**src/rtl/seg7_mon_pkg.sv**
```systemverilog
// seg7_mon_pkg: shared segment pattern constants and monitor state type.
//  Patterns are {g,f,e,d,c,b,a}, active-high.
package seg7_mon_pkg;
   localparam logic [6:0] SEG_0     = 7'h3F;
   localparam logic [6:0] SEG_1     = 7'h06;
   localparam logic [6:0] SEG_2     = 7'h5B;
   localparam logic [6:0] SEG_3     = 7'h4F;
   localparam logic [6:0] SEG_4     = 7'h66;
   localparam logic [6:0] SEG_5     = 7'h6D;
   localparam logic [6:0] SEG_6     = 7'h7D;
   localparam logic [6:0] SEG_7     = 7'h07;
   localparam logic [6:0] SEG_8     = 7'h7F;
   localparam logic [6:0] SEG_9     = 7'h6F;
   localparam logic [6:0] SEG_BLANK = 7'h00;
   typedef enum logic {UNLOCKED, LOCKED} state_t;
endpackage

```
**src/rtl/seg7_monitor_decode.sv**
```systemverilog
// seg7_decode: combinational 7-segment pattern to digit decoder.
//  seg   in  7  pattern {g,f,e,d,c,b,a}
//  legal out 1  pattern is one of the digits 0..9
//  blank out 1  pattern is all segments off
//  digit out 4  decoded digit (4'hF when not legal)
module seg7_decode
   import seg7_mon_pkg::*;
(
   input  logic [6:0] seg,
   output logic       legal,
   output logic       blank,
   output logic [3:0] digit
);
   always_comb begin
      digit = seg == SEG_0 ? 4'd0 :
              seg == SEG_1 ? 4'd1 :
              seg == SEG_2 ? 4'd2 :
              seg == SEG_3 ? 4'd3 :
              seg == SEG_4 ? 4'd4 :
              seg == SEG_5 ? 4'd5 :
              seg == SEG_6 ? 4'd6 :
              seg == SEG_7 ? 4'd7 :
              seg == SEG_8 ? 4'd8 :
              seg == SEG_9 ? 4'd9 : 4'hF;
      legal = digit != 4'hF;
      blank = seg == SEG_BLANK;
   end
endmodule

```
**src/rtl/seg7_monitor.sv**
```systemverilog
// seg7_monitor: display-side checker that filters, decodes and sequence/period-checks a 7-segment digit stream.
//  clk, reset (sync, active-high); seg_in[6:0] raw segments, may be asynchronous.
//  digit/digit_valid: last accepted digit; digit_strobe: new pattern accepted; locked: FSM in LOCKED.
//  seq_err/decode_err/period_err: one-cycle error pulses; period/period_valid: last interval measured while locked.
//  err_count: saturating count of strobes carrying any error.
//  Optional macro SEG7_MON_PERIOD_CHECK_EN enables the period tolerance check; otherwise period_err is tied 0.
module seg7_monitor
   import seg7_mon_pkg::*;
#(
   parameter int                   STABLE_CYCLES   = 4,
   parameter int                   PERIOD_W        = 24,
   parameter int                   ERR_W           = 8,
   parameter logic [PERIOD_W-1:0]  EXPECTED_PERIOD = 24'd10000001,
   parameter logic [PERIOD_W-1:0]  PERIOD_TOL      = 24'd16
)
(
   input  logic                clk,
   input  logic                reset,
   input  logic [6:0]          seg_in,
   output logic [3:0]          digit,
   output logic                digit_valid,
   output logic                digit_strobe,
   output logic                locked,
   output logic                seq_err,
   output logic                decode_err,
   output logic [PERIOD_W-1:0] period,
   output logic                period_valid,
   output logic                period_err,
   output logic [ERR_W-1:0]    err_count
);
   localparam int SW = $clog2(STABLE_CYCLES + 1);
   localparam logic [SW-1:0] STAB_MAX = SW'(STABLE_CYCLES);
   logic [6:0]          s1, s2, cand, accepted;
   logic [SW-1:0]       stab;
   logic [PERIOD_W-1:0] cnt;
   state_t              state;
   logic                legal, blank, accept, capture, seq_bad, dec_bad, per_bad, any_err;
   logic [3:0]          dec, next_digit;
   seg7_decode u_decode (.seg(cand), .legal(legal), .blank(blank), .digit(dec));
   always_comb begin
      accept     = stab == STAB_MAX && cand != accepted;
      next_digit = digit == 4'd9 ? 4'd0 : digit + 4'd1;
      // Only digits arriving while already locked are sequence- and period-checked.
      capture    = accept && legal && state == LOCKED;
      seq_bad    = capture && dec != next_digit;
      dec_bad    = accept && !legal && !blank;
`ifdef SEG7_MON_PERIOD_CHECK_EN
      per_bad    = capture && (&cnt || (cnt > EXPECTED_PERIOD ? cnt - EXPECTED_PERIOD : EXPECTED_PERIOD - cnt) > PERIOD_TOL);
`else
      per_bad    = 1'b0;
`endif
      any_err    = seq_bad || dec_bad || per_bad;
   end
   assign locked = state == LOCKED;
   always_ff @(posedge clk) begin
      if (reset) begin
         s1           <= '0;
         s2           <= '0;
         cand         <= '0;
         stab         <= '0;
         accepted     <= SEG_BLANK;
         cnt          <= '0;
         state        <= UNLOCKED;
         digit        <= '0;
         digit_valid  <= 1'b0;
         digit_strobe <= 1'b0;
         seq_err      <= 1'b0;
         decode_err   <= 1'b0;
         period       <= '0;
         period_valid <= 1'b0;
         err_count    <= '0;
      end else begin
         s1           <= seg_in;
         s2           <= s1;
         cand         <= s2;
         stab         <= s2 != cand ? SW'(1) : stab == STAB_MAX ? stab : stab + SW'(1);
         cnt          <= accept ? PERIOD_W'(1) : &cnt ? cnt : cnt + PERIOD_W'(1);
         digit_strobe <= accept;
         seq_err      <= seq_bad;
         decode_err   <= dec_bad;
         if (accept) begin
            accepted <= cand;
            if (legal) begin
               digit       <= dec;
               digit_valid <= 1'b1;
               state       <= LOCKED;
            end else begin
               digit_valid <= 1'b0;
               state       <= UNLOCKED;
            end
            if (any_err && !(&err_count))
               err_count <= err_count + ERR_W'(1);
         end
         if (capture) begin
            period       <= cnt;
            period_valid <= 1'b1;
         end
      end
   end
`ifdef SEG7_MON_PERIOD_CHECK_EN
   logic period_err_q;
   always_ff @(posedge clk)
      period_err_q <= reset ? 1'b0 : per_bad;
   assign period_err = period_err_q;
`else
   assign period_err = 1'b0;
`endif
endmodule
```
**config.mk**
```make
export PLATFORM = ihp-sg13g2
export DESIGN_NAME = seg7_monitor
export DESIGN_NICKNAME = d
export VERILOG_FILES = /design/src/rtl/seg7_mon_pkg.sv /design/src/rtl/seg7_monitor_decode.sv /design/src/rtl/seg7_monitor.sv
export SDC_FILE = /design/constraint.sdc
export NUM_CORES = 1
export LEC_CHECK = 0
export ABC_AREA = 1
export BUFFER_PORTS_ARGS = -buffer_cell sg13g2_buf_2
export CAP_MARGIN = 20
export CORE_MARGIN = 20
export CORE_UTILIZATION = 40
export DETAILED_ROUTE_END_ITERATION = 8
export GPL_TIMING_DRIVEN = 0
export PLACE_DENSITY_LB_ADDON = 0.3
export RECOVER_POWER = 100
export SETUP_SLACK_MARGIN = 0.02
export SLEW_MARGIN = 20
export SYNTH_ARGS = -nofsm -noshare
export SYNTH_HDL_FRONTEND = slang
export SYNTH_HIERARCHICAL = 1
export SYNTH_SLANG_ARGS = --single-unit
```
**constraint.sdc**
```tcl
create_clock -name clk -period 4.6 [get_ports clk]
set_input_delay 0.46 -clock clk [delete_from_list [all_inputs] [get_ports clk]]
set_output_delay 0.46 -clock clk [all_outputs]
set_load 0.02 [all_outputs]
```
==> impl_results.md, run 1 <==
- Vias in the first global route: around 3700
- Critical Path RT: between 4 and 5 ns
- Failing checks: fanout limit
- Worst min path class: reg2reg
- First-pass GRT wire length: ~23000 µm
- Layout area overhead: 21.50%
- DR pass1 iterations: 4
- Initial Utilization: 0.4158
- CP Class: reg2reg
- Simple-gate share of the synthesized area: 0.1965
- Max_cap viols: 0
- P_leak: between 0.6 and 0.7 µW
- Unrepaired setup endpoints after global routing: no
- R2R depth: 11
- ANT cells: 0
- Critical Path End Type: register
- Port bufs: 49
- Final TNS setup: 0 ns
- Final HPWL DP: ~11000 µm
- Synthesized area: about 0.0084 mm²
- Relative slew slack: 0.8689
- Worst Max-Slew Pin Slew: 0.3287 ns
- Status: complete, but fails checks
- Final Skew: 0.01288 ns
- Yosys top cell area share: 0.5579
- Top_reg_cell synth: dfrbpq_1
- Avg WL per Cell: between 20 and 25 µm
- Placement Rows: 37
- Clock Pin Slew Worst Setup and Hold Paths: about 0.03 ns
- Die W: around 190 µm
- PwrDens: about 190 mW/mm²
- Core box area: slightly above 0.02 mm²
- Top cells by count, synth: 96 x dfrbpq_1, 66 x nand2_1, 58 x inv_1
- Overflow after GRT: 0
- Avg Inst Size Synth: approximately 16 µm²
- Setup violations, final: 0
- Via count: 3546
- Fin util: 0.5052
- Register area share after synthesis: 0.5579
- Clock Latency Late Sink: 0.30 ns
- Minimum clock period after layout: about 2.8 ns
- Worst Setup Start Kind: register
- I/O pin count: between 50 and 60
- Cts bufs inserted: 17
- Slew Limit Fails: 0
- Hold Path Depth: 1
- Die ar.: 0.03429 mm²
- GP Congestion: between 0.4 and 0.5
- Layout Cells excl Fill: slightly below 700
- Clk Tree Root Cell: buf_8
- Synth Warn #: 4
- Buffer count from post-CTS setup fixing: 0
- DRT Wirelength: 13830 µm
- Max Buffers Root-to-Sink: 2
- Synthesis-stage register bit count: 96
- Post-Place Setup Slack: 2.260 ns
- Worst vdd ir: approximately 0.003 V
- Post-synthesis mux area share: 0
- Largest fanout on the critical path: 8
- Initial antenna violation count: 0
- Fin. Hold Viols: 0
- Pins over their fanout limit: 1
- Post-synthesis instance total: 512
- Post-CTS Resized: 0
- Fin Hold WS: around 0.26 ns
- NumNets Final: between 700 and 800
- Hold_buf cts: 0
- GRT Total Usage: 0.05770
- Setup WS post-layout: 1.831 ns
- ANT nets after route: 0
- CTS tree: built
- Combinational family with the most area after synthesis: simple AND/OR/NAND/NOR gates
- Post-synthesis xor/xnor area fraction: 0.06199
- Tapcells: 0
- Placed insts: 674
- Ratio of cells with drive above 1 in the final layout: 0.06512
- Via/cell ratio: 5.132
- Synth area leaders: dfrbpq_1 56%, nand2_1 5.7%, a21oi_1 5.4%
- Count of cell types in the netlist: 30
- Pin count of the biggest net entering global routing: 17
- CP Data Arrival Time: roughly 3 ns
- Clock H-tree levels: 4
- Clock net sink count: between 90 and 100
- Fmax achieved: between 0.3 and 0.4 GHz
- Post-synthesis compound-gate area fraction: 0.1156
- Starting DRT DRC Count: 159
- Fin crit share: 0.6019
- Chip Height: 185.2 µm
- Most frequent cell after synthesis: dfrbpq_1
- DRC: 0
- Yosys top cell by area: dfrbpq_1
==> state kept, by name (all words and copies together) (netlist names) <==
register and cells:
cnt 24, period 24, err_count 8, accepted 7, cand 7, s1 7
s2 7, digit 4, stab 3, decode_err 1, digit_strobe 1, locked 1
period_valid 1, seq_err 1
==> kinds of logic after synthesis <==
group / Yosys count
AND/OR/NAND/NOR: 193
AO/OA/AOI/OAI: 101
flip-flops: 96
buffers and inverters: 84
XOR/XNOR: 36
other: 2
==> worst paths after layout <==
kind / startpoint / end / slack, ns
worst max-delay path: cnt[0] / cnt[13] / 1.83
worst min register to register: s1[5] / s2[5] / 0.26
worst min-delay path: s1[5] / s2[5] / 0.26
worst max register to register: cnt[0] / cnt[13] / 1.83
==> through the flow <==
stage          area (µm²)  total power, µW
2_1_floorplan        9119             1185
3_3_place_gp         9564             1194
3_5_place_dp         9694             1197
4_1_cts             10440             1972
5_1_grt             10240             2009
6_report            10240             1955
==> cell type report <==
type | count | area (µm²)
fill | 1229 | 10030
timing repair buffer | 67 | 499.0
multi-input combinational | 330 | 3066
inverter | 64 | 366.5
buffer | 20 | 154.2
sequential | 96 | 4703
tie | 97 | 704.0
clock buffer | 17 | 749.3
==> layout by cell type (no fill, tap or decap) <==
cell	instances
inv_4	2
nor2_1	33
nor2_2	2
inv_2	4
tiehi	96
xnor2_1	26
buf_1	79
a21oi_2	2
buf_8	1
xor2_1	10
dfrbpq_1	96
nand2_1	69
buf_2	7
nand2_2	8
o21ai_1	40
inv_1	58
a21o_1	1
nor2b_1	31
a21oi_1	58
nand3_1	20
nor3_1	12
nor3_2	1
nand2b_2	1
nor2b_2	1
tielo	1
nor4_1	2
buf_16	16
nand2b_1	8
nand4_1	5
dlygate4sd3_1	1
==> critical path: stages, from the launching register on <==
cell           delay, ns
dfrbpq_1            0.19
nand2_1             0.09
nor2b_1             0.21
nand4_1             0.29
nor4_1              0.32
nand4_1             0.32
nor2b_1             0.22
nand4_1             0.13
buf_1               0.16
dlygate4sd3_1       0.45
buf_1               0.16
a21oi_1             0.09
==> where the power goes <==
part	internal, µW	switching (µW)
Sequential	1140	4.37
Clock	520	247
Combinational	14.0	28.3
Total	1670	280
==> per-layer routing <==
layer	vias up	wire length (µm)	track usage
Metal1	1973	-	-
Metal3	38	6274	0.09552
Metal5	-	0	0
Metal4	0	119	0
Metal2	1535	7437	0.1401
(Power assumes the default switching activity.)
==> run 2: changes to the inputs <==
==> constraint.sdc (replaced) <==
create_clock -name clk -period 2.3 [get_ports clk]
set_input_delay 0.23 -clock clk [delete_from_list [all_inputs] [get_ports clk]]
set_output_delay 0.23 -clock clk [all_outputs]
set_load 0.02 [all_outputs]
==> impl_results.md, run 2 (same netlist as run 1, synthesis figures left out) <==
- Fin. Hold Viols: 0 (unchanged)
- DRT Wirelength: 13850 µm (+0.14%)
- Port bufs: 49 (unchanged)
- Metal3 WL: 6293 µm (+0.30%)
- PwrDens: 377.1 mW/mm² (+98%)
- R2R depth: 16 (+5)
- Worst min path class: in2reg
- Slew Limit Fails: 0 (unchanged)
- Unrepaired setup endpoints after global routing: no
- ANT cells: 0 (unchanged)
- Cts bufs inserted: 17 (unchanged)
- Worst r2r src: cand[2]
- Final Skew: 0.01157 ns (-0.001312 ns)
- Pins over their fanout limit: 1 (unchanged)
- CP Data Arrival Time: 2.23 ns (-0.70 ns)
- Relative slew slack: 0.8689 (about the same)
- Tapcells: 0 (unchanged)
- CTS tree: built
- Setup violations, final: 0 (unchanged)
- Fillers: 1215 (-1.1%)
- Internal Power: 3350 µW (+100%)
- Layout area overhead: 22.95%
- DRC: 0 (unchanged)
- Multi-input gate area: 0.003112 mm² (+1.5%)
- Die ar.: 0.03429 mm² (unchanged)
- I/O pin count: 52 (unchanged)
- Hold Path Depth: 2 (+1)
- Metal4 routed wirelength: 233 µm (+96%)
- Most used cells in the layout excluding fill and tap cells: 96 x tiehi, 95 x dfrbpq_1, 75 x buf_1
- Critical Path End Type: register
- Final HPWL DP: 10910 µm (unchanged)
- Total power: 3909 µW (+100%)
- Initial Utilization: 0.4158 (unchanged)
- Core box area: 0.02027 mm² (unchanged)
- Critical Path RT: 2.47 ns (-2.29 ns)
- WL Metal2: 7323 µm (-1.5%)
- DR pass1 iterations: 6 (+2)
- Placement Rows: 37 (unchanged)
- Endpoint, Worst Hold: s1[3]
- Clk Tree Root Cell: buf_8
- Worst Max-Slew Pin Slew: 0.3286 ns (-0.00004506 ns)
- Via count: 3570 (+0.68%)
- Fin Hold WS: 0.08825 ns (-0.1681 ns)
- Max_cap viols: 0 (unchanged)
- Hold path start: seg_in[3]
- First-pass GRT wire length: 22660 µm (about the same)
- Clk pwr share: 0.392 (about the same)
- Final TNS setup: 0 ns (unchanged)
- Worst vdd ir: 0.008354 V (+170%)
- Pin count of the biggest net entering global routing: 17 (unchanged)
- ANT nets after route: 0 (unchanged)
- GP Congestion: 0.4870 (unchanged)
- Minimum clock period after layout: 2.060 ns (-0.7085 ns)
- Sw frac: 0.1427 (-0.0003722)
- Overflow after GRT: 0 (unchanged)
- Fin crit share: 0.8958 (+0.2939)
- R2r endpoint: period[18]
- Ratio of cells with drive above 1 in the final layout: 0.09222 (+0.02710)
- Internal reg-to-reg setup slack: 0.24 ns (-1.59 ns)
- Clock Pin Slew Worst Setup and Hold Paths: 0.03 ns (about the same)
- Die W: 185.2 µm (unchanged)
- NumNets Final: 705 (+0.43%)
- Via/cell ratio: 5.144 (+0.24%)
- CP Class: reg2reg
- Failing checks: fanout limit
- Worst Setup Start Kind: register
- Initial antenna violation count: 0 (unchanged)
- Largest fanout on the critical path: 8 (unchanged)
- Leading cell type in the layout, fill and taps excluded: tiehi
- Clock H-tree levels: 4 (unchanged)
- Clock Latency Late Sink: 0.30 ns (about the same)
- Fmax achieved: 0.4854 GHz (+34%)
- GRT Total Usage: 0.05773 (about the same)
- Hold_buf cts: 0 (unchanged)
- P_leak: 0.6597 µW (-0.58%)
- Max Buffers Root-to-Sink: 2 (unchanged)
- Gate power share: 0.022 (about the same)
- Starting DRT DRC Count: 153 (-3.8%)
- Top flop regs: cnt (24), period (24), err_count (8)
- Avg WL per Cell: 19.96 µm (-0.29%)
- Switching Power: 557.8 µW (+99%)
- Vias in the first global route: 3697 (+0.081%)
- Register Area: 0.004705 mm² (about the same)
- Chip Height: 185.2 µm (unchanged)
- Status: complete, but fails checks
- Clock net sink count: 96 (unchanged)
- Reg power frac: 0.586 (about the same)
[run 2: area by class of cell]
class / count / share of cell area
plain buffers: 20 / 0.01856
flip-flops and latches: 96 / 0.4540
tie cells: 97 / 0.06793
repair buffers: 70 / 0.05165
multi-input cells: 330 / 0.3002
inverters: 64 / 0.03536
clock buffers: 17 / 0.07230
[run 2: worst max-delay path by stage]
stage                 start           end  slack, ns
floorplan           cand[0]  err_count[1]       0.65
global placement    cand[2]  err_count[1]       0.27
detailed placement  cand[1]    period[13]      -0.04
CTS                 cand[1]    period[16]       0.09
global route        cand[2]    period[13]       0.02
finish              cand[2]    period[18]       0.24
[run 2: power by group through the flow]
| stage | Clock (µW) | Sequential, µW | Combinational [µW] |
|---|---|---|---|
| after detailed placement | 0 | 2310 | 83.0 |
| after global routing | 1630 | 2290 | 96.5 |
| after global placement | 0 | 2310 | 77.1 |
| after CTS | 1570 | 2290 | 83.6 |
| after floorplan | 0 | 2310 | 60.9 |
| final | 1530 | 2290 | 85.2 |
[run 2: repair_timing]
item | 4_1_cts | 5_1_grt
setup endpoints to repair | 10 | 23
gates resized for setup | 3 | 6
pin swaps | 0 | 3
setup buffers | 0 | 3
endpoints found under the hold margin | 0 | 0
[run 2: through the flow]
| stage | std cells | worst slack [ns] | utilization | instance area (µm²) |
|---|---|---|---|---|
| after floorplan | 607 | 0.6474 | - | 9119 |
| after global placement | 656 | 0.2673 | 0.4717 | 9564 |
| after detailed placement | 674 | -0.04020 | 0.4782 | 9694 |
| after CTS | 691 | 0.08574 | 0.5155 | 10450 |
| after global routing | 694 | 0.02363 | 0.5112 | 10360 |
| final | 694 | 0.2397 | 0.5112 | 10360 |
[run 2: layer usage]
metal / share of wire / vias to the layer above / GRT usage
Metal1: - / 1981 / -
Metal4: 0.017 / 0 / 0
Metal3: 0.45 / 50 / 0.09562
Metal2: 0.53 / 1539 / 0.1401
Metal5: 0 / - / 0
[run 2: critical path, cell delays in order (launching register included)]
cell and delay, ns:
dfrbpq_1 0.29, nand3_1 0.20, nor2_2 0.09, nand2_2 0.07, nand3_1 0.07, nor2b_2 0.06, nand2_2 0.04, nand3_1 0.07
buf_1 0.10, buf_1 0.15, nor2b_1 0.08, buf_2 0.13, buf_1 0.11, buf_2 0.14, buf_1 0.13, buf_4 0.14
a21oi_1 0.08
==> run 3: changes to the inputs <==
--- a/config.mk
+++ b/config.mk
@@ -8,8 +8,10 @@
 export ABC_AREA = 1
 export BUFFER_PORTS_ARGS = -buffer_cell sg13g2_buf_2
 export CAP_MARGIN = 20
+export CELL_PAD_IN_SITES_DETAIL_PLACEMENT = 2
+export CELL_PAD_IN_SITES_GLOBAL_PLACEMENT = 2
 export CORE_MARGIN = 20
-export CORE_UTILIZATION = 40
+export CORE_UTILIZATION = 35
 export DETAILED_ROUTE_END_ITERATION = 8
 export GPL_TIMING_DRIVEN = 0
 export PLACE_DENSITY_LB_ADDON = 0.3
==> impl_results.md, run 3 (same netlist as run 1, synthesis figures left out) <==
- Via/cell ratio: 5.198 (+1.1%)
- Tapcells: 0 (unchanged)
- Placed insts: 674 (unchanged)
- Worst r2r src: cand[2]
- Avg WL per Cell: 24.21 µm (+21%)
- Pins over their fanout limit: 1 (unchanged)
- Reg power frac: 0.584 (-0.002)
- Cell repeated most along the worst path: buf_2
- Clk Tree Root Cell: buf_8
- Via count: 3644 (+2.1%)
- Endpoint, Worst Hold: s1[6]
- Critical Path End Type: register
- ANT nets after route: 0 (unchanged)
- Critical Path RT: 2.47 ns (about the same)
- Minimum clock period after layout: 2.101 ns (+0.04069 ns)
- Placement Rows: 40 (+8.1%)
- DRC: 0 (unchanged)
- Unrepaired setup endpoints after global routing: yes
- Worst Path Buf+Inv: 8 (+1)
- Fin crit share: 0.9135 (+0.01769)
- Largest fanout on the critical path: 8 (unchanged)
- ANT cells: 0 (unchanged)
- Die W: 195.2 µm (+5.4%)
- Clock net sink count: 96 (unchanged)
- Core box area: 0.02337 mm² (+15%)
- Crit-path cells: nand3_1 > buf_2 > nor2_2 > nand2_2 > nand3_1 > nor2b_2 > nand2_2 > nand3_1 > buf_2 > buf_2 > nor2b_1 > buf_2 > buf_1 > buf_4 > buf_2 > buf_4 > a21oi_1
- Metal3 Resource Use GR: 0.09559 (about the same)
- Leading cell type in the layout, fill and taps excluded: tiehi
- Switching Power: 572.0 µW (+2.5%)
- Failing checks: fanout limit
- P_leak: 0.8321 µW (+26%)
- Initial Utilization: 0.3607 (-0.05507)
- CP Data Arrival Time: 2.27 ns (+0.04 ns)
- Internal Power: 3351 µW (about the same)
- I/O pin count: 52 (unchanged)
- Fin. Hold Viols: 0 (unchanged)
- Final Skew: 0.006020 ns (-0.005550 ns)
- Crit-path max cell delay: 0.30 ns (about the same)
- GP Congestion: 0.5363 (+10%)
- GRT Total Usage: 0.06298 (+0.005249)
- DR pass1 iterations: 4 (-2)
- Setup violations, final: 0 (unchanged)
- Hold Path Depth: 2 (unchanged)
- PwrDens: 373.8 mW/mm² (-0.89%)
- Metal4 Track Usage GR: 0 (unchanged)
- Worst Setup Start Kind: register
- GR Util Metal2: 0.1642 (+0.02405)
- Slowest CP cell: dfrbpq_1
- R2R depth: 17 (+1)
- Layout Cells excl Fill: 701 (+1.0%)
- Pin count of the biggest net entering global routing: 17 (unchanged)
- Max Buffers Root-to-Sink: 2 (unchanged)
- Clock Pin Slew Worst Setup and Hold Paths: 0.03 ns (about the same)
- Hold path start: seg_in[6]
- Relative slew slack: 0.8682 (about the same)
- Vias in the first global route: 4132 (+12%)
- Fmax achieved: 0.4760 GHz (-1.9%)
- R2r endpoint: period[16]
- Ratio of cells with drive above 1 in the final layout: 0.1141 (+0.02190)
- CP Class: reg2reg
- Fin util: 0.4492 (-0.06196)
- Die ar.: 0.03810 mm² (+11%)
- GR peak layer: Metal2
- First-pass GRT wire length: 27670 µm (+22%)
- Worst min path class: in2reg
- NumNets Final: 712 (+0.99%)
- Sw frac: 0.1458 (+0.003059)
- Gate power share: 0.023 (about the same)
- Internal reg-to-reg setup slack: 0.20 ns (-0.04 ns)
- Top flop regs: cnt (24), period (24), err_count (8)
- Max_cap viols: 0 (unchanged)
- Final HPWL DP: 13540 µm (+24%)
- Chip Height: 195.2 µm (+5.4%)
- Initial antenna violation count: 0 (unchanged)
- Worst Max-Slew Pin Slew: 0.3304 ns (+0.001796 ns)
- Most used cells in the layout excluding fill and tap cells: 96 x tiehi, 95 x dfrbpq_1, 76 x buf_1
- DRT Wirelength: 16970 µm (+23%)
- Port bufs: 49 (unchanged)
- Clock H-tree levels: 4 (unchanged)
- CTS tree: built
- Delay-heaviest family, CP: buffers and inverters
- Clock Latency Late Sink: 0.30 ns (about the same)
- Overflow after GRT: 0 (unchanged)
- Clk pwr share: 0.393 (about the same)
- Cts bufs inserted: 17 (unchanged)
- Slew Limit Fails: 0 (unchanged)
- Status: complete, but fails checks
- Starting DRT DRC Count: 135 (-12%)
- Worst vdd ir: 0.005469 V (-35%)
- Layout area overhead: 24.54%
[run 3: power by group through the flow]
stage	Clock, µW	Combinational, µW	Sequential, µW
floorplan	0	60.9	2310
global route	1640	105	2290
detailed placement	0	87.7	2310
finish	1540	90.6	2290
CTS	1580	88.1	2290
global placement	0	79.1	2310
[run 3: worst reg2reg max path: stages, from the launching register on]
cell and delay, ns:
dfrbpq_1 0.30, nand3_1 0.14, buf_2 0.12, nor2_2 0.06
nand2_2 0.06, nand3_1 0.08, nor2b_2 0.06, nand2_2 0.04
nand3_1 0.09, buf_2 0.10, buf_2 0.12, nor2b_1 0.09
buf_2 0.12, buf_1 0.12, buf_4 0.15, buf_2 0.12
buf_4 0.13, a21oi_1 0.08
[run 3: through the flow]
stage | hold slack (ns) | instance area [µm²] | power, µW | worst slack [ns] | TNS (ns)
final | 0.08551 | 10500 | 3924 | 0.1990 | 0
after global routing | 0.06704 | 10500 | 4033 | -0.01617 | -0.01617
after CTS | 0.06912 | 10460 | 3959 | 0.01919 | 0
after detailed placement | 0.2526 | 9694 | 2400 | -0.2147 | -2.198
after global placement | 0.2502 | 9564 | 2391 | 0.1833 | 0
after floorplan | 0.2464 | 9119 | 2370 | 0.6474 | 0
[run 3: how the worst max path moves through the flow]
stage | start | endpoint | slack [ns] | cells after the start
3_3_place_gp | cand[0] | err_count[1] | 0.18 | 16
6_report | cand[2] | period[16] | 0.20 | 17
2_1_floorplan | cand[0] | err_count[1] | 0.65 | 16
3_5_place_dp | cand[1] | period[16] | -0.21 | 17
5_1_grt | cand[2] | err_count[1] | -0.02 | 19
4_1_cts | cand[1] | period[16] | 0.02 | 17
[run 3: layout make-up]
cell class | count | area [µm²]
Inverter | 64 | 366.5
Buffer | 20 | 196.0
Fill cell | 1553 | 12870
Sequential cell | 96 | 4705
Timing Repair Buffer | 77 | 609.6
Tie cell | 97 | 704.0
Clock buffer | 17 | 749.3
Multi-Input combinational cell | 330 | 3168
[run 3: metal layers]
metal / up-vias / routed length, µm
Metal1: 2001 / -
Metal2: 1635 / 9772
Metal3: 8 / 7155
Metal4: 0 / 42
Metal5: - / 0
[run 3: timing repair]
action                                  CTS  global route
hold buffers                              0             0
endpoints found under the setup margin   17            31
endpoints found under the hold margin     0             0
pin swaps                                 1             3
setup buffers                             0            10
gates resized for setup                   7             8
